The PDK used here is IHP SG13G2 with a modified .lib file: the timing, capacitance and power values were changed, while the .lef, .gds and wire RC files are unchanged. All results below are for the modified .lib, and differ from what the original PDK gives.

### src/rtl/fetch_controller.sv
// Fetch sequencer: owns the PC, keeps one imem request in flight, hands instructions to decode.
// First instruction 3 cycles after reset; holds the instruction until iINSTR_READY, never issues while holding.
module fetch_controller #(
   parameter int                  ADDR_W   = 8,
   parameter int                  INSTR_W  = 32,
   parameter logic [ADDR_W-1:0]   RESET_PC = '0,
   parameter logic [ADDR_W-1:0]   TRAP_VEC = 8'h80
) (
   input  logic                iCLK,
   input  logic                iRST_N,
   input  logic                iBR_ENABLE,
   input  logic [ADDR_W-1:0]   iBR_ADDR,
   input  logic                iTRAP,
   input  logic                iHALT,
   output logic                oIMEM_REQ,
   output logic [ADDR_W-1:0]   oIMEM_ADDR,
   input  logic                iIMEM_GNT,
   input  logic                iIMEM_RVALID,
   input  logic [INSTR_W-1:0]  iIMEM_RDATA,
   output logic                oINSTR_VALID,
   output logic [INSTR_W-1:0]  oINSTR,
   output logic [ADDR_W-1:0]   oINSTR_PC,
   input  logic                iINSTR_READY,
   output logic [ADDR_W-1:0]   oPC
);

   typedef enum logic [2:0] {
      IDLE  = 3'd0,
      REQ   = 3'd1,
      WAIT  = 3'd2,
      HOLD  = 3'd3,
      DRAIN = 3'd4
   } state_t;

   state_t              state;
   logic [ADDR_W-1:0]   pc;
   logic [ADDR_W-1:0]   fetchPc;
   logic                redirect;
   logic [ADDR_W-1:0]   redirTarget;

   assign redirect    = iTRAP | iBR_ENABLE;
   assign redirTarget = iTRAP ? TRAP_VEC : (iBR_ADDR & ~ADDR_W'(3));

   assign oIMEM_REQ  = (state == REQ);
   assign oIMEM_ADDR = pc;
   assign oPC        = pc;

   always_ff @(posedge iCLK or negedge iRST_N) begin
      if (!iRST_N) begin
         state        <= IDLE;
         pc           <= RESET_PC;
         fetchPc      <= RESET_PC;
         oINSTR_VALID <= 1'b0;
         oINSTR       <= '0;
         oINSTR_PC    <= '0;
      end else begin
         if (redirect) begin
            pc <= redirTarget;
         end
         case (state)
            IDLE: begin
               if (!iHALT) state <= REQ;
            end
            REQ: begin
               if (iIMEM_GNT) begin
                  // A grant coinciding with a redirect is already wrong-path; drain it.
                  if (redirect) begin
                     state <= DRAIN;
                  end else begin
                     fetchPc <= pc;
                     pc      <= pc + ADDR_W'(4);
                     state   <= WAIT;
                  end
               end else if (iHALT) begin
                  state <= IDLE;
               end
            end
            WAIT: begin
               if (iIMEM_RVALID) begin
                  if (redirect) begin
                     state <= REQ;
                  end else begin
                     oINSTR       <= iIMEM_RDATA;
                     oINSTR_PC    <= fetchPc;
                     oINSTR_VALID <= 1'b1;
                     state        <= HOLD;
                  end
               end else if (redirect) begin
                  state <= DRAIN;
               end
            end
            HOLD: begin
               if (redirect) begin
                  oINSTR_VALID <= 1'b0;
                  state        <= REQ;
               end else if (iINSTR_READY) begin
                  oINSTR_VALID <= 1'b0;
                  state        <= iHALT ? IDLE : REQ;
               end
            end
            DRAIN: begin
               if (iIMEM_RVALID) state <= iHALT ? IDLE : REQ;
            end
            default: state <= IDLE;
         endcase
      end
   end

endmodule
### config.mk
export PLATFORM = ihp-sg13g2
export DESIGN_NAME = fetch_controller
export DESIGN_NICKNAME = d
export VERILOG_FILES = /design/src/rtl/fetch_controller.sv
export SDC_FILE = /design/constraint.sdc
export NUM_CORES = 1
export LEC_CHECK = 0
export BUFFER_PORTS_ARGS = -buffer_cell sg13g2_buf_2
export CAP_MARGIN = 20
export CORE_MARGIN = 24
export CORE_UTILIZATION = 40
export DETAILED_ROUTE_END_ITERATION = 8
export GPL_TIMING_DRIVEN = 1
export LIB_FILES = /design/modified/sg13g2_stdcell_typ_1p20V_25C.lib
export PLACE_DENSITY = 0.67
export SYNTH_ARGS = -nofsm -noshare
export SYNTH_HDL_FRONTEND = slang
export SYNTH_SLANG_ARGS = --single-unit
### constraint.sdc
create_clock -name iCLK -period 1 [get_ports iCLK]
set_clock_uncertainty 0.05 [all_clocks]
set_input_delay 0.1 -clock iCLK [delete_from_list [all_inputs] [get_ports iCLK]]
set_output_delay 0.1 -clock iCLK [all_outputs]
set_load 0.05 [all_outputs]
### ihp-sg13g2_excerpts/config.mk
# From ihp-sg13g2/config.mk (excerpt)
# The design's config.mk overrides what is set with ?=.
export DONT_USE_CELLS += \
sg13g2_lgcp_1 \
sg13g2_sighold \
sg13g2_slgcp_1 \
sg13g2_dfrbp_2
export IO_PLACER_V ?= Metal2
export IO_PLACER_H ?= Metal3
export CORE_MARGIN ?= 17.5
export PLACE_DENSITY ?= 0.65
export MIN_ROUTING_LAYER    ?= Metal2
export MAX_ROUTING_LAYER    ?= Metal5
### ihp-sg13g2_excerpts/tech.lef
# From ihp-sg13g2/lef/sg13g2_tech.lef (excerpt)
LAYER Metal2
  TYPE ROUTING ;
  DIRECTION VERTICAL ;
  PITCH 0.48 ;
  WIDTH 0.20 ;
END Metal2
LAYER Metal3
  TYPE ROUTING ;
  DIRECTION HORIZONTAL ;
  PITCH 0.42 ;
  WIDTH 0.20 ;
END Metal3
LAYER Metal4
  TYPE ROUTING ;
  DIRECTION VERTICAL ;
  PITCH 0.48 ;
  WIDTH 0.20 ;
END Metal4
LAYER Metal5
  TYPE ROUTING ;
  DIRECTION HORIZONTAL ;
  PITCH 0.42 ;
  WIDTH 0.20 ;
END Metal5
# From ihp-sg13g2/lef/sg13g2_stdcell.lef (excerpt)
SITE CoreSite
  CLASS CORE ;
  SIZE 0.48 BY 3.78 ;
END CoreSite
### ihp-sg13g2_excerpts/setRC.tcl
# From ihp-sg13g2/setRC.tcl (excerpt)
# Resistance in kohm and capacitance in pF, per um of wire. Final timing uses extracted values instead.
set_layer_rc -layer Metal2 -resistance 2.53519E-03 -capacitance 1.69121E-04
set_layer_rc -layer Metal3 -resistance 1.54329E-03 -capacitance 1.82832E-04
set_layer_rc -layer Metal4 -resistance 6.31424E-04 -capacitance 1.66454E-04
set_layer_rc -layer Metal5 -resistance 6.84051E-04 -capacitance 8.57431E-05
set_wire_rc -signal -resistance 2.07259E-03 -capacitance 1.73072E-04
set_wire_rc -clock -resistance 2.48603E-03 -capacitance 1.44812E-04
### ihp-sg13g2_excerpts/modified/cells.lib
/* Modified .lib (not the original IHP SG13G2 values) */
/* An excerpt, not the whole library; the values are the modified ones that the flow read. It holds,
   for a selection of cell families, the type with the most total area after synthesis. It also
   covers part of the worst setup path after synthesis. Delay tables are given for some arcs of that
   path, cut to the rows and columns near its slews and loads. Of an arc's conditions, only those
   that set its delay on the path are kept. Further tables are examples, with their first few index
   points only. Other cells, attributes and tables are omitted. */
/* /design/modified/sg13g2_stdcell_typ_1p20V_25C.lib (modified) */
library (sg13g2_stdcell_typ_1p20V_25C) {
  delay_model : table_lookup;
  capacitive_load_unit (1,pf);
  leakage_power_unit : "1pW";
  time_unit : "1ns";
  voltage_unit : "1V";
  nom_voltage : 1.2;
  power_lut_template (POWER_7x7ds1) {
    variable_1 : input_transition_time;
    variable_2 : total_output_net_capacitance;
  }
  lu_table_template (TIMING_DELAY_7x7ds1) {
    variable_1 : input_net_transition;
    variable_2 : total_output_net_capacitance;
  }
  power_lut_template (passive_POWER_7x1ds1) {
    variable_1 : input_transition_time;
  }
  cell (sg13g2_a22oi_1) {
    area : 10.8486;
    cell_leakage_power : 190.245;
    pin (Y) {
      direction : "output";
      function : "!((A1*A2)+(B1*B2))";
      max_capacitance : 0.3;
      timing () {
        related_pin : "A1";
        timing_sense : negative_unate;
        timing_type : combinational;
        cell_rise (TIMING_DELAY_7x7ds1) {
          index_1 ("0.0186, 0.0966");
          index_2 ("0.001, 0.0234");
          values ( \
            "0.0443417, 0.152151", \
            "0.067263, 0.179462" \
          );
        }
      }
    }
    pin (A1) {
      direction : "input";
      capacitance : 0.00344501;
    }
    pin (A2) {
      direction : "input";
      capacitance : 0.00343622;
    }
    pin (B1) {
      direction : "input";
      capacitance : 0.00337204;
    }
    pin (B2) {
      direction : "input";
      capacitance : 0.00334708;
    }
  }
  cell (sg13g2_and2_1) {
    area : 9.072;
    cell_leakage_power : 151.371;
    pin (X) {
      direction : "output";
      function : "(A*B)";
      max_capacitance : 0.3;
    }
    pin (A) {
      direction : "input";
      capacitance : 0.0020849;
    }
    pin (B) {
      direction : "input";
      capacitance : 0.00207962;
    }
  }
  cell (sg13g2_and4_1) {
    area : 14.5152;
    pin (X) {
      direction : "output";
      function : "(A*B*C*D)";
      max_capacitance : 0.3;
      timing () {
        related_pin : "C";
        timing_sense : positive_unate;
        timing_type : combinational;
        cell_rise (TIMING_DELAY_7x7ds1) {
          index_1 ("0.0966, 0.174, 0.3294");
          index_2 ("0.001, 0.0234");
          values ( \
            "0.131188, 0.197991", \
            "0.148449, 0.21617", \
            "0.175625, 0.245873" \
          );
        }
      }
    }
    pin (A) {
      direction : "input";
      capacitance : 0.00194321;
    }
    pin (B) {
      direction : "input";
      capacitance : 0.00204655;
    }
    pin (C) {
      direction : "input";
      capacitance : 0.00204278;
    }
    pin (D) {
      direction : "input";
      capacitance : 0.0020493;
    }
  }
  cell (sg13g2_buf_16) {
    area : 45.36;
    cell_leakage_power : 1953.4;
    pin (X) {
      direction : "output";
      function : "A";
      max_capacitance : 4.8;
      timing () {
        related_pin : "A";
        timing_sense : positive_unate;
        timing_type : combinational;
        cell_rise (TIMING_DELAY_7x7ds1) {
          index_1 ("0.0186, 0.0966, 0.174");
          index_2 ("0.001, 0.3744");
          values ( \
            "0.0526114, 0.122145", \
            "0.0879934, 0.158649", \
            "0.110944, 0.183496" \
          );
        }
      }
      internal_power () {
        related_pin : "A";
        rise_power (POWER_7x7ds1) {
          index_1 ("0.0186, 0.0966");
          index_2 ("0.001, 0.3744");
          values ( \
            "0.07398, 0.0823274", \
            "0.0728167, 0.0786105" \
          );
        }
      }
    }
    pin (A) {
      direction : "input";
      capacitance : 0.0173909;
    }
  }
  cell (sg13g2_dfrbpq_1) {
    area : 48.9888;
    cell_leakage_power : 898.508;
    pin (Q) {
      direction : "output";
      function : "IQ";
      max_capacitance : 0.3;
      timing () {
        related_pin : "CLK";
        timing_sense : non_unate;
        timing_type : rising_edge;
        cell_rise (TIMING_DELAY_7x7ds1) {
          index_1 ("0.0186, 0.0966");
          index_2 ("0.0648, 0.108");
          values ( \
            "0.269394, 0.365027", \
            "0.299717, 0.395414" \
          );
        }
      }
    }
    pin (CLK) {
      direction : "input";
      capacitance : 0.00246502;
      internal_power () {
        rise_power (passive_POWER_7x1ds1) {
          index_1 ("0.0186, 0.0966, 0.174");
          values ( \
            "0.0079537, 0.00767556, 0.00769457" \
          );
        }
      }
    }
    pin (D) {
      direction : "input";
      capacitance : 0.00126346;
    }
    pin (RESET_B) {
      direction : "input";
      capacitance : 0.00452713;
    }
    ff (IQ,IQN) {
      clear : "RESET_B'";
      clocked_on : "CLK";
      next_state : "D";
    }
  }
  cell (sg13g2_inv_1) {
    area : 5.4432;
    cell_leakage_power : 85.6844;
    pin (Y) {
      direction : "output";
      function : "!(A)";
      max_capacitance : 0.3;
      timing () {
        related_pin : "A";
        timing_sense : negative_unate;
        timing_type : combinational;
        cell_rise (TIMING_DELAY_7x7ds1) {
          index_1 ("0.0186, 0.0966, 0.174");
          index_2 ("0.001, 0.0234");
          values ( \
            "0.0146009, 0.0602768", \
            "0.0282817, 0.0904391", \
            "0.0351161, 0.114331" \
          );
        }
      }
    }
    pin (A) {
      direction : "input";
      capacitance : 0.00260938;
    }
  }
  cell (sg13g2_mux2_1) {
    area : 18.144;
    cell_leakage_power : 263.583;
    pin (X) {
      direction : "output";
      function : "(!S*A0)+(S*A1)";
      max_capacitance : 0.3;
      timing () {
        related_pin : "A0";
        timing_sense : positive_unate;
        timing_type : combinational;
        cell_rise (TIMING_DELAY_7x7ds1) {
          index_1 ("0.0186, 0.0966");
          index_2 ("0.001, 0.0234");
          values ( \
            "0.0544337, 0.103091", \
            "0.0789026, 0.127789" \
          );
        }
      }
      internal_power () {
        related_pin : "S";
        rise_power (POWER_7x7ds1) {
          index_1 ("0.0186, 0.0966");
          index_2 ("0.001, 0.0234, 0.039");
          values ( \
            "0.00508299, 0.00529613, 0.00531153", \
            "0.00503184, 0.00523417, 0.00526687" \
          );
        }
      }
    }
    pin (A0) {
      direction : "input";
      capacitance : 0.00280836;
    }
    pin (A1) {
      direction : "input";
      capacitance : 0.00291346;
    }
    pin (S) {
      direction : "input";
      capacitance : 0.00510081;
    }
  }
  cell (sg13g2_nand2b_1) {
    area : 9.072;
    cell_leakage_power : 194.213;
    pin (Y) {
      direction : "output";
      function : "!(!A_N*B)";
      max_capacitance : 0.3;
    }
    pin (A_N) {
      direction : "input";
      capacitance : 0.00235429;
    }
    pin (B) {
      direction : "input";
      capacitance : 0.00317664;
    }
  }
  cell (sg13g2_nand3_1) {
    area : 9.072;
    pin (Y) {
      direction : "output";
      function : "!(A*B*C)";
      max_capacitance : 0.3;
      timing () {
        related_pin : "C";
        timing_sense : negative_unate;
        timing_type : combinational;
        cell_fall (TIMING_DELAY_7x7ds1) {
          index_1 ("0.0186, 0.0966");
          index_2 ("0.001, 0.0234");
          values ( \
            "0.0331476, 0.111658", \
            "0.0480779, 0.129783" \
          );
        }
      }
    }
    pin (A) {
      direction : "input";
      capacitance : 0.00302376;
    }
    pin (B) {
      direction : "input";
      capacitance : 0.00315996;
    }
    pin (C) {
      direction : "input";
      capacitance : 0.00312813;
    }
  }
  cell (sg13g2_nor2_1) {
    area : 7.2576;
    cell_leakage_power : 104.484;
    pin (Y) {
      direction : "output";
      function : "!(A+B)";
      max_capacitance : 0.3;
    }
    pin (A) {
      direction : "input";
      capacitance : 0.00297987;
    }
    pin (B) {
      direction : "input";
      capacitance : 0.00286068;
    }
  }
  cell (sg13g2_nor2b_1) {
    area : 9.072;
    pin (Y) {
      direction : "output";
      function : "!(A+!B_N)";
      max_capacitance : 0.3;
      timing () {
        related_pin : "B_N";
        timing_sense : positive_unate;
        timing_type : combinational;
        cell_rise (TIMING_DELAY_7x7ds1) {
          index_1 ("0.0186, 0.0966");
          index_2 ("0.001, 0.0234");
          values ( \
            "0.0445722, 0.125983", \
            "0.065366, 0.146931" \
          );
        }
      }
    }
    pin (A) {
      direction : "input";
      capacitance : 0.00286501;
    }
    pin (B_N) {
      direction : "input";
      capacitance : 0.00222061;
    }
  }
  cell (sg13g2_o21ai_1) {
    area : 9.072;
    cell_leakage_power : 177.296;
    pin (Y) {
      direction : "output";
      function : "!((A1+A2)*B1)";
      max_capacitance : 0.3;
      timing () {
        related_pin : "A2";
        timing_sense : negative_unate;
        timing_type : combinational;
        cell_rise (TIMING_DELAY_7x7ds1) {
          index_1 ("0.0186, 0.0966");
          index_2 ("0.001, 0.0234");
          values ( \
            "0.0438629, 0.162273", \
            "0.065923, 0.188994" \
          );
        }
      }
    }
    pin (A1) {
      direction : "input";
      capacitance : 0.00401214;
    }
    pin (A2) {
      direction : "input";
      capacitance : 0.00397531;
    }
    pin (B1) {
      direction : "input";
      capacitance : 0.00381946;
    }
  }
  cell (sg13g2_or2_2) {
    area : 10.8864;
    cell_leakage_power : 243.773;
    pin (X) {
      direction : "output";
      function : "(A+B)";
      max_capacitance : 0.6;
      timing () {
        related_pin : "A";
        timing_sense : positive_unate;
        timing_type : combinational;
        cell_rise (TIMING_DELAY_7x7ds1) {
          index_1 ("0.0186, 0.0966");
          index_2 ("0.001, 0.0468, 0.078");
          values ( \
            "0.0632485, 0.131278, 0.172749", \
            "0.102716, 0.171475, 0.21293" \
          );
        }
      }
    }
    pin (A) {
      direction : "input";
      capacitance : 0.00299643;
    }
    pin (B) {
      direction : "input";
      capacitance : 0.00278603;
    }
  }
  cell (sg13g2_xnor2_1) {
    area : 14.5152;
    cell_leakage_power : 198.662;
    pin (Y) {
      direction : "output";
      function : "!(A^B)";
      max_capacitance : 0.3;
    }
    pin (A) {
      direction : "input";
      capacitance : 0.00612775;
    }
    pin (B) {
      direction : "input";
      capacitance : 0.00554626;
    }
  }
  cell (sg13g2_xor2_1) {
    area : 14.5152;
    pin (X) {
      direction : "output";
      function : "(A^B)";
      max_capacitance : 0.3;
      timing () {
        related_pin : "B";
        timing_sense : positive_unate;
        timing_type : combinational;
        when : "!A";
        cell_fall (TIMING_DELAY_7x7ds1) {
          index_1 ("0.0186, 0.0966");
          index_2 ("0.001, 0.0234, 0.039");
          values ( \
            "0.0720584, 0.12627, 0.15759", \
            "0.0998384, 0.155335, 0.186923" \
          );
        }
      }
    }
    pin (A) {
      direction : "input";
      capacitance : 0.00626234;
    }
    pin (B) {
      direction : "input";
      capacitance : 0.00559781;
    }
  }
}
# results with the modified .lib
# Use of the excerpt's cells after synthesis
[synth_cell_usage] cell="dfrbpq_1" n=60 total_area_um2=2939.3
[synth_cell_usage] cell="mux2_1" n=49 total_area_um2=889.1
[synth_cell_usage] cell="buf_16" n=4 total_area_um2=181.4
[synth_cell_usage] cell="o21ai_1" n=10 total_area_um2=90.7
[synth_cell_usage] cell="nor2_1" n=8 total_area_um2=58.1
[synth_cell_usage] cell="xnor2_1" n=4 total_area_um2=58.1
[synth_cell_usage] cell="nand2b_1" n=5 total_area_um2=45.4
[synth_cell_usage] cell="nand3_1" n=5 total_area_um2=45.4
[synth_cell_usage] cell="nor2b_1" n=5 total_area_um2=45.4
[synth_cell_usage] cell="and2_1" n=4 total_area_um2=36.3
[synth_cell_usage] cell="a22oi_1" n=3 total_area_um2=32.5
[synth_cell_usage] cell="inv_1" n=3 total_area_um2=16.3
[synth_cell_usage] cell="and4_1" n=1 total_area_um2=14.5
[synth_cell_usage] cell="xor2_1" n=1 total_area_um2=14.5
[synth_cell_usage] cell="or2_2" n=1 total_area_um2=10.9
[synth_cell_usage] cell="other types (11)" n=30 total_area_um2=281.2
[synth_cell_usage] cell="total" n=193 total_area_um2=4759.1

# Cell delays on the worst setup path before layout
# Ideal clock, no wire load.
[synth_launch] path_kind="register to register" launch_clock_arrival_ns=0.0000
[synth_path_arcs] cell="dfrbpq_1" arc="CLK -> Q" edge_in_out="rise -> rise" input_slew_ns=0.0000 load_pF=0.0662 cell_delay_ns=0.2652
[synth_path_arcs] cell="and4_1" arc="C -> X" edge_in_out="rise -> rise" input_slew_ns=0.2197 load_pF=0.0065 cell_delay_ns=0.1734
[synth_path_arcs] cell="nand3_1" arc="C -> Y" edge_in_out="rise -> fall" input_slew_ns=0.0454 load_pF=0.0089 cell_delay_ns=0.0663
[synth_path_arcs] cell="xor2_1" arc="B -> X" edge_in_out="fall -> fall" input_slew_ns=0.0640 load_pF=0.0038 cell_delay_ns=0.0950
[synth_path_arcs] cell="o21ai_1" arc="A2 -> Y" edge_in_out="fall -> rise" input_slew_ns=0.0587 load_pF=0.0022 cell_delay_ns=0.0620
[synth_path_arcs] cell="nor2b_1" arc="B_N -> Y" edge_in_out="rise -> rise" input_slew_ns=0.0488 load_pF=0.0012 cell_delay_ns=0.0536
[synth_capture] arrival_time_ns=0.7154 required_time_ns=0.8578 path_slack_ns=0.1424

# results with the modified .lib
==> results.json <==
{
  "hold_violations": 0,
  "core.rowCount": 28,
  "final_cell_mix": "buf_2 (106), dfrbpq_1 (60), mux2_1 (49)",
  "clock-sinks": 60,
  "vias": 1936,
  "cts_root_buf": "buf_4",
  "synth.avg_cell_area_sq_um": 24.7,
  "syn-instance-count": 193,
  "cts_tree": "built",
  "postRouteWirelength_um": 10600,
  "post-place-ws_ns": 0.0449,
  "p_int_mw": 4.71,
  "period_minus_slack_ns": 0.974,
  "synth_nets": 241,
  "ant_nets": 0,
  "power_frac_clock_pct": 28.0,
  "power_frac_comb_pct": 26.0,
  "grt.overflow.total": 0,
  "failed_checks": "fanout limit",
  "cts_max_level": 4,
  "clk_path_buf_depth": 2,
  "die-height_um": 157,
  "status": "finished with violations",
  "metal3_length_um": 4280,
  "firstDrtPassIters": 4,
  "synth.cell_area_sq_mm": 0.00476,
  "multi_input_area_sq_mm": 0.00152,
  "hold_path_class": "input pin to register",
  "slew_headroom_pct": 92.9,
  "worstSetupPathType": "input pin to register",
  "setup_ws_ns": 0.0256,
  "synth-seq-cells": 60,
  "via_per_inst": 5.12,
  "startpoint_type": "input pin",
  "ys_types": 26,
  "setup_violations": 0,
  "utilization_pct": 59.3,
  "rsz0062_at_grt": "true",
  "top_level_ports": 106,
  "p_sw_share_pct": 29.4,
  "numCtsBuffers": 17,
  "grt_max_degree": 17,
  "maxCapViolCount": 0,
  "wl_metal4_um": 13,
  "crit_required_ns": 1.17,
  "power_mw": 6.67,
  "dieArea_sq_mm": 0.0247,
  "power.switching_mw": 1.96,
  "grt_pass1_wl_um": 15500,
  "grt_usage_pct": 5.89,
  "yosys_warnings": 1,
  "yosys-top-cells-area": "dfrbpq_1 (62%), mux2_1 (19%), buf_16 (3.8%)",
  "clk_latency_ns": 0.31,
  "vdd_drop_max_uv": 13500,
  "dp_hpwl_um": 7760,
  "p_leak_nw": 391,
  "yosysTopAreaCellShare_pct": 61.8,
  "wire_per_inst_um": 28.0,
  "crit_fanout": 5,
  "fillers": 589,
  "numPortBuffers": 103,
  "crit_chain": "dlygate4sd3_1 > buf_2 > or2_2 > nor2_2 > nand3b_1 > buf_4 > buf_2 > mux2_1",
  "well_tap_count": 0,
  "final_common_cell": "buf_2",
  "finalCritPeriodShare_pct": 97.4,
  "dp.cells": 309,
  "diodes": 0,
  "place_congestion": 0.528,
  "fin_setup_tns_ns": 0,
  "drv_fanout": 1,
  "fmax_mhz": 1030,
  "end_kind": "register",
  "drive_above_1_share_pct": 35.4,
  "syn2layout_area_growth_pct": 43.8,
  "start_util_pct": 41.3,
  "clk_pin_slew_ns": 0.03,
  "tightest_slew_ns": 0.178,
  "first_global_vias": 2134,
  "seqCellArea_sq_mm": 0.00294,
  "critical_path.max_stage_delay_ns": 0.34,
  "dr.first_iter.drc_count": 87,
  "crit_slowest_cell": "dlygate4sd3_1",
  "yosysTopAreaCell": "dfrbpq_1",
  "slew_viol_final": 0,
  "fin_nets": 424,
  "yosysSeqAreaShare_pct": 61.8,
  "cp_data_arrival_time_ns": 1.14,
  "fin_cells": 378,
  "wl_metal2_um": 6280,
  "antenna_found_initial": 0,
  "path_common_cell": "buf_2",
  "core_sq_mm": 0.0115,
  "drc": 0,
  "seqPwrFrac_pct": 46.0,
  "die_w_um": 157,
  "p_per_area_mw_per_mm2": 974
}
-- power by group through the flow --
stage	Combinational, mW	Clock [mW]	Sequential (mW)
finish	1.74	1.87	3.06
global route	1.86	2.03	3.12
global placement	1.60	0	3.07
detailed placement	1.61	0	3.08
floorplan	0.471	0	3.64
CTS	1.72	1.90	3.07
-- worst paths after layout --
| check | cells past startpoint | start | slack (ns) | endpoint |
|---|---|---|---|---|
| setup / recovery | 8 | iTRAP | 0.03 | oINSTR_PC[1] |
| hold / removal | 5 | iHALT | 0.01 | state[0] |
| setup reg to reg | 5 | state[2] | 0.11 | fetchPc[3] |
| hold reg to reg | 1 | oIMEM_ADDR[1] | 0.18 | oIMEM_ADDR[1] |
| max in group asynchronous | 4 | iRST_N | 0.32 | oIMEM_ADDR[5] |
| min in group asynchronous | 3 | iRST_N | 0.34 | oINSTR[25] |
-- sequential cells by signal (all words and copies together) (netlist names) --
name and cells:
fetchPc 8, oIMEM_ADDR 8, oINSTR 32, oINSTR_PC 8
oINSTR_VALID 1, state 3
-- stage by stage --
| stage | area (sq um) | hold WS [ns] |
|---|---|---|
| after detailed placement | 5640 | 0.176 |
| after global placement | 5640 | 0.178 |
| final | 6840 | 0.0139 |
| after floorplan | 4760 | 0.0879 |
| after global routing | 6840 | 0.0205 |
| after CTS | 6780 | 0.00248 |
-- worst max-delay path, delay by kind of cell --
kind / cells / cell delay (ns)
buf+inv: 4 / 0.63
mux: 1 / 0.10
simple gates: 3 / 0.31
-- area by class of cell --
cell class | instances | area share, %
sequential | 60 | 43.0
clock inverter | 4 | 0.318
clock buffer | 17 | 5.73
timing repair buffer | 180 | 28.5
inverter | 3 | 0.239
multi-input combinational | 114 | 22.2
-- routing by layer --
metal | GRT usage, % | share of wire [%] | up-vias
Metal1 | - | - | 1081
Metal4 | 0 | 0.12 | 0
Metal2 | 15.5 | 59 | 849
Metal3 | 8.80 | 40 | 6
Metal5 | 0 | 0 | -
-- cell usage after synthesis --
| cell type | count |
|---|---|
| buf_8 | 1 |
| nor2b_1 | 5 |
| nand4_1 | 2 |
| and2_1 | 4 |
| and3_1 | 1 |
| and4_1 | 1 |
| nor3_1 | 2 |
| mux2_1 | 49 |
| nand2b_1 | 5 |
| nor2_1 | 8 |
| or2_2 | 1 |
| nor2_2 | 2 |
| a21oi_1 | 3 |
| nand3b_1 | 1 |
| buf_1 | 11 |
| dfrbpq_1 | 60 |
| xnor2_1 | 4 |
| nand3_1 | 5 |
| nand2b_2 | 1 |
| xor2_1 | 1 |
| o21ai_1 | 10 |
| buf_16 | 4 |
| a22oi_1 | 3 |
| a21o_1 | 1 |
| nand2_1 | 5 |
| inv_1 | 3 |
-- timing repair --
action | CTS | global route
hold endpoints to repair | 46 | 0
hold buffers | 44 | 0
setup buffers | 0 | 4
resized for setup | 1 | 6
pin swaps | 0 | 2
endpoints found under the setup margin | 1 | 24
gates cloned | 0 | 0
-- cell families (layout without fill, tap and decap cells) --
family / after synthesis / in the layout / synth area share [%]
xor gates and xnor gates: 5 / 5 / 1.53
and+or+nand+nor: 43 / 43 / 8.27
AOI/OAI and AO/OA: 17 / 17 / 3.43
buffers and inverters: 19 / 204 / 6.33
muxes: 49 / 49 / 18.7
DFF: 60 / 60 / 61.8
No activity file was read; power rests on OpenSTA's default activity.
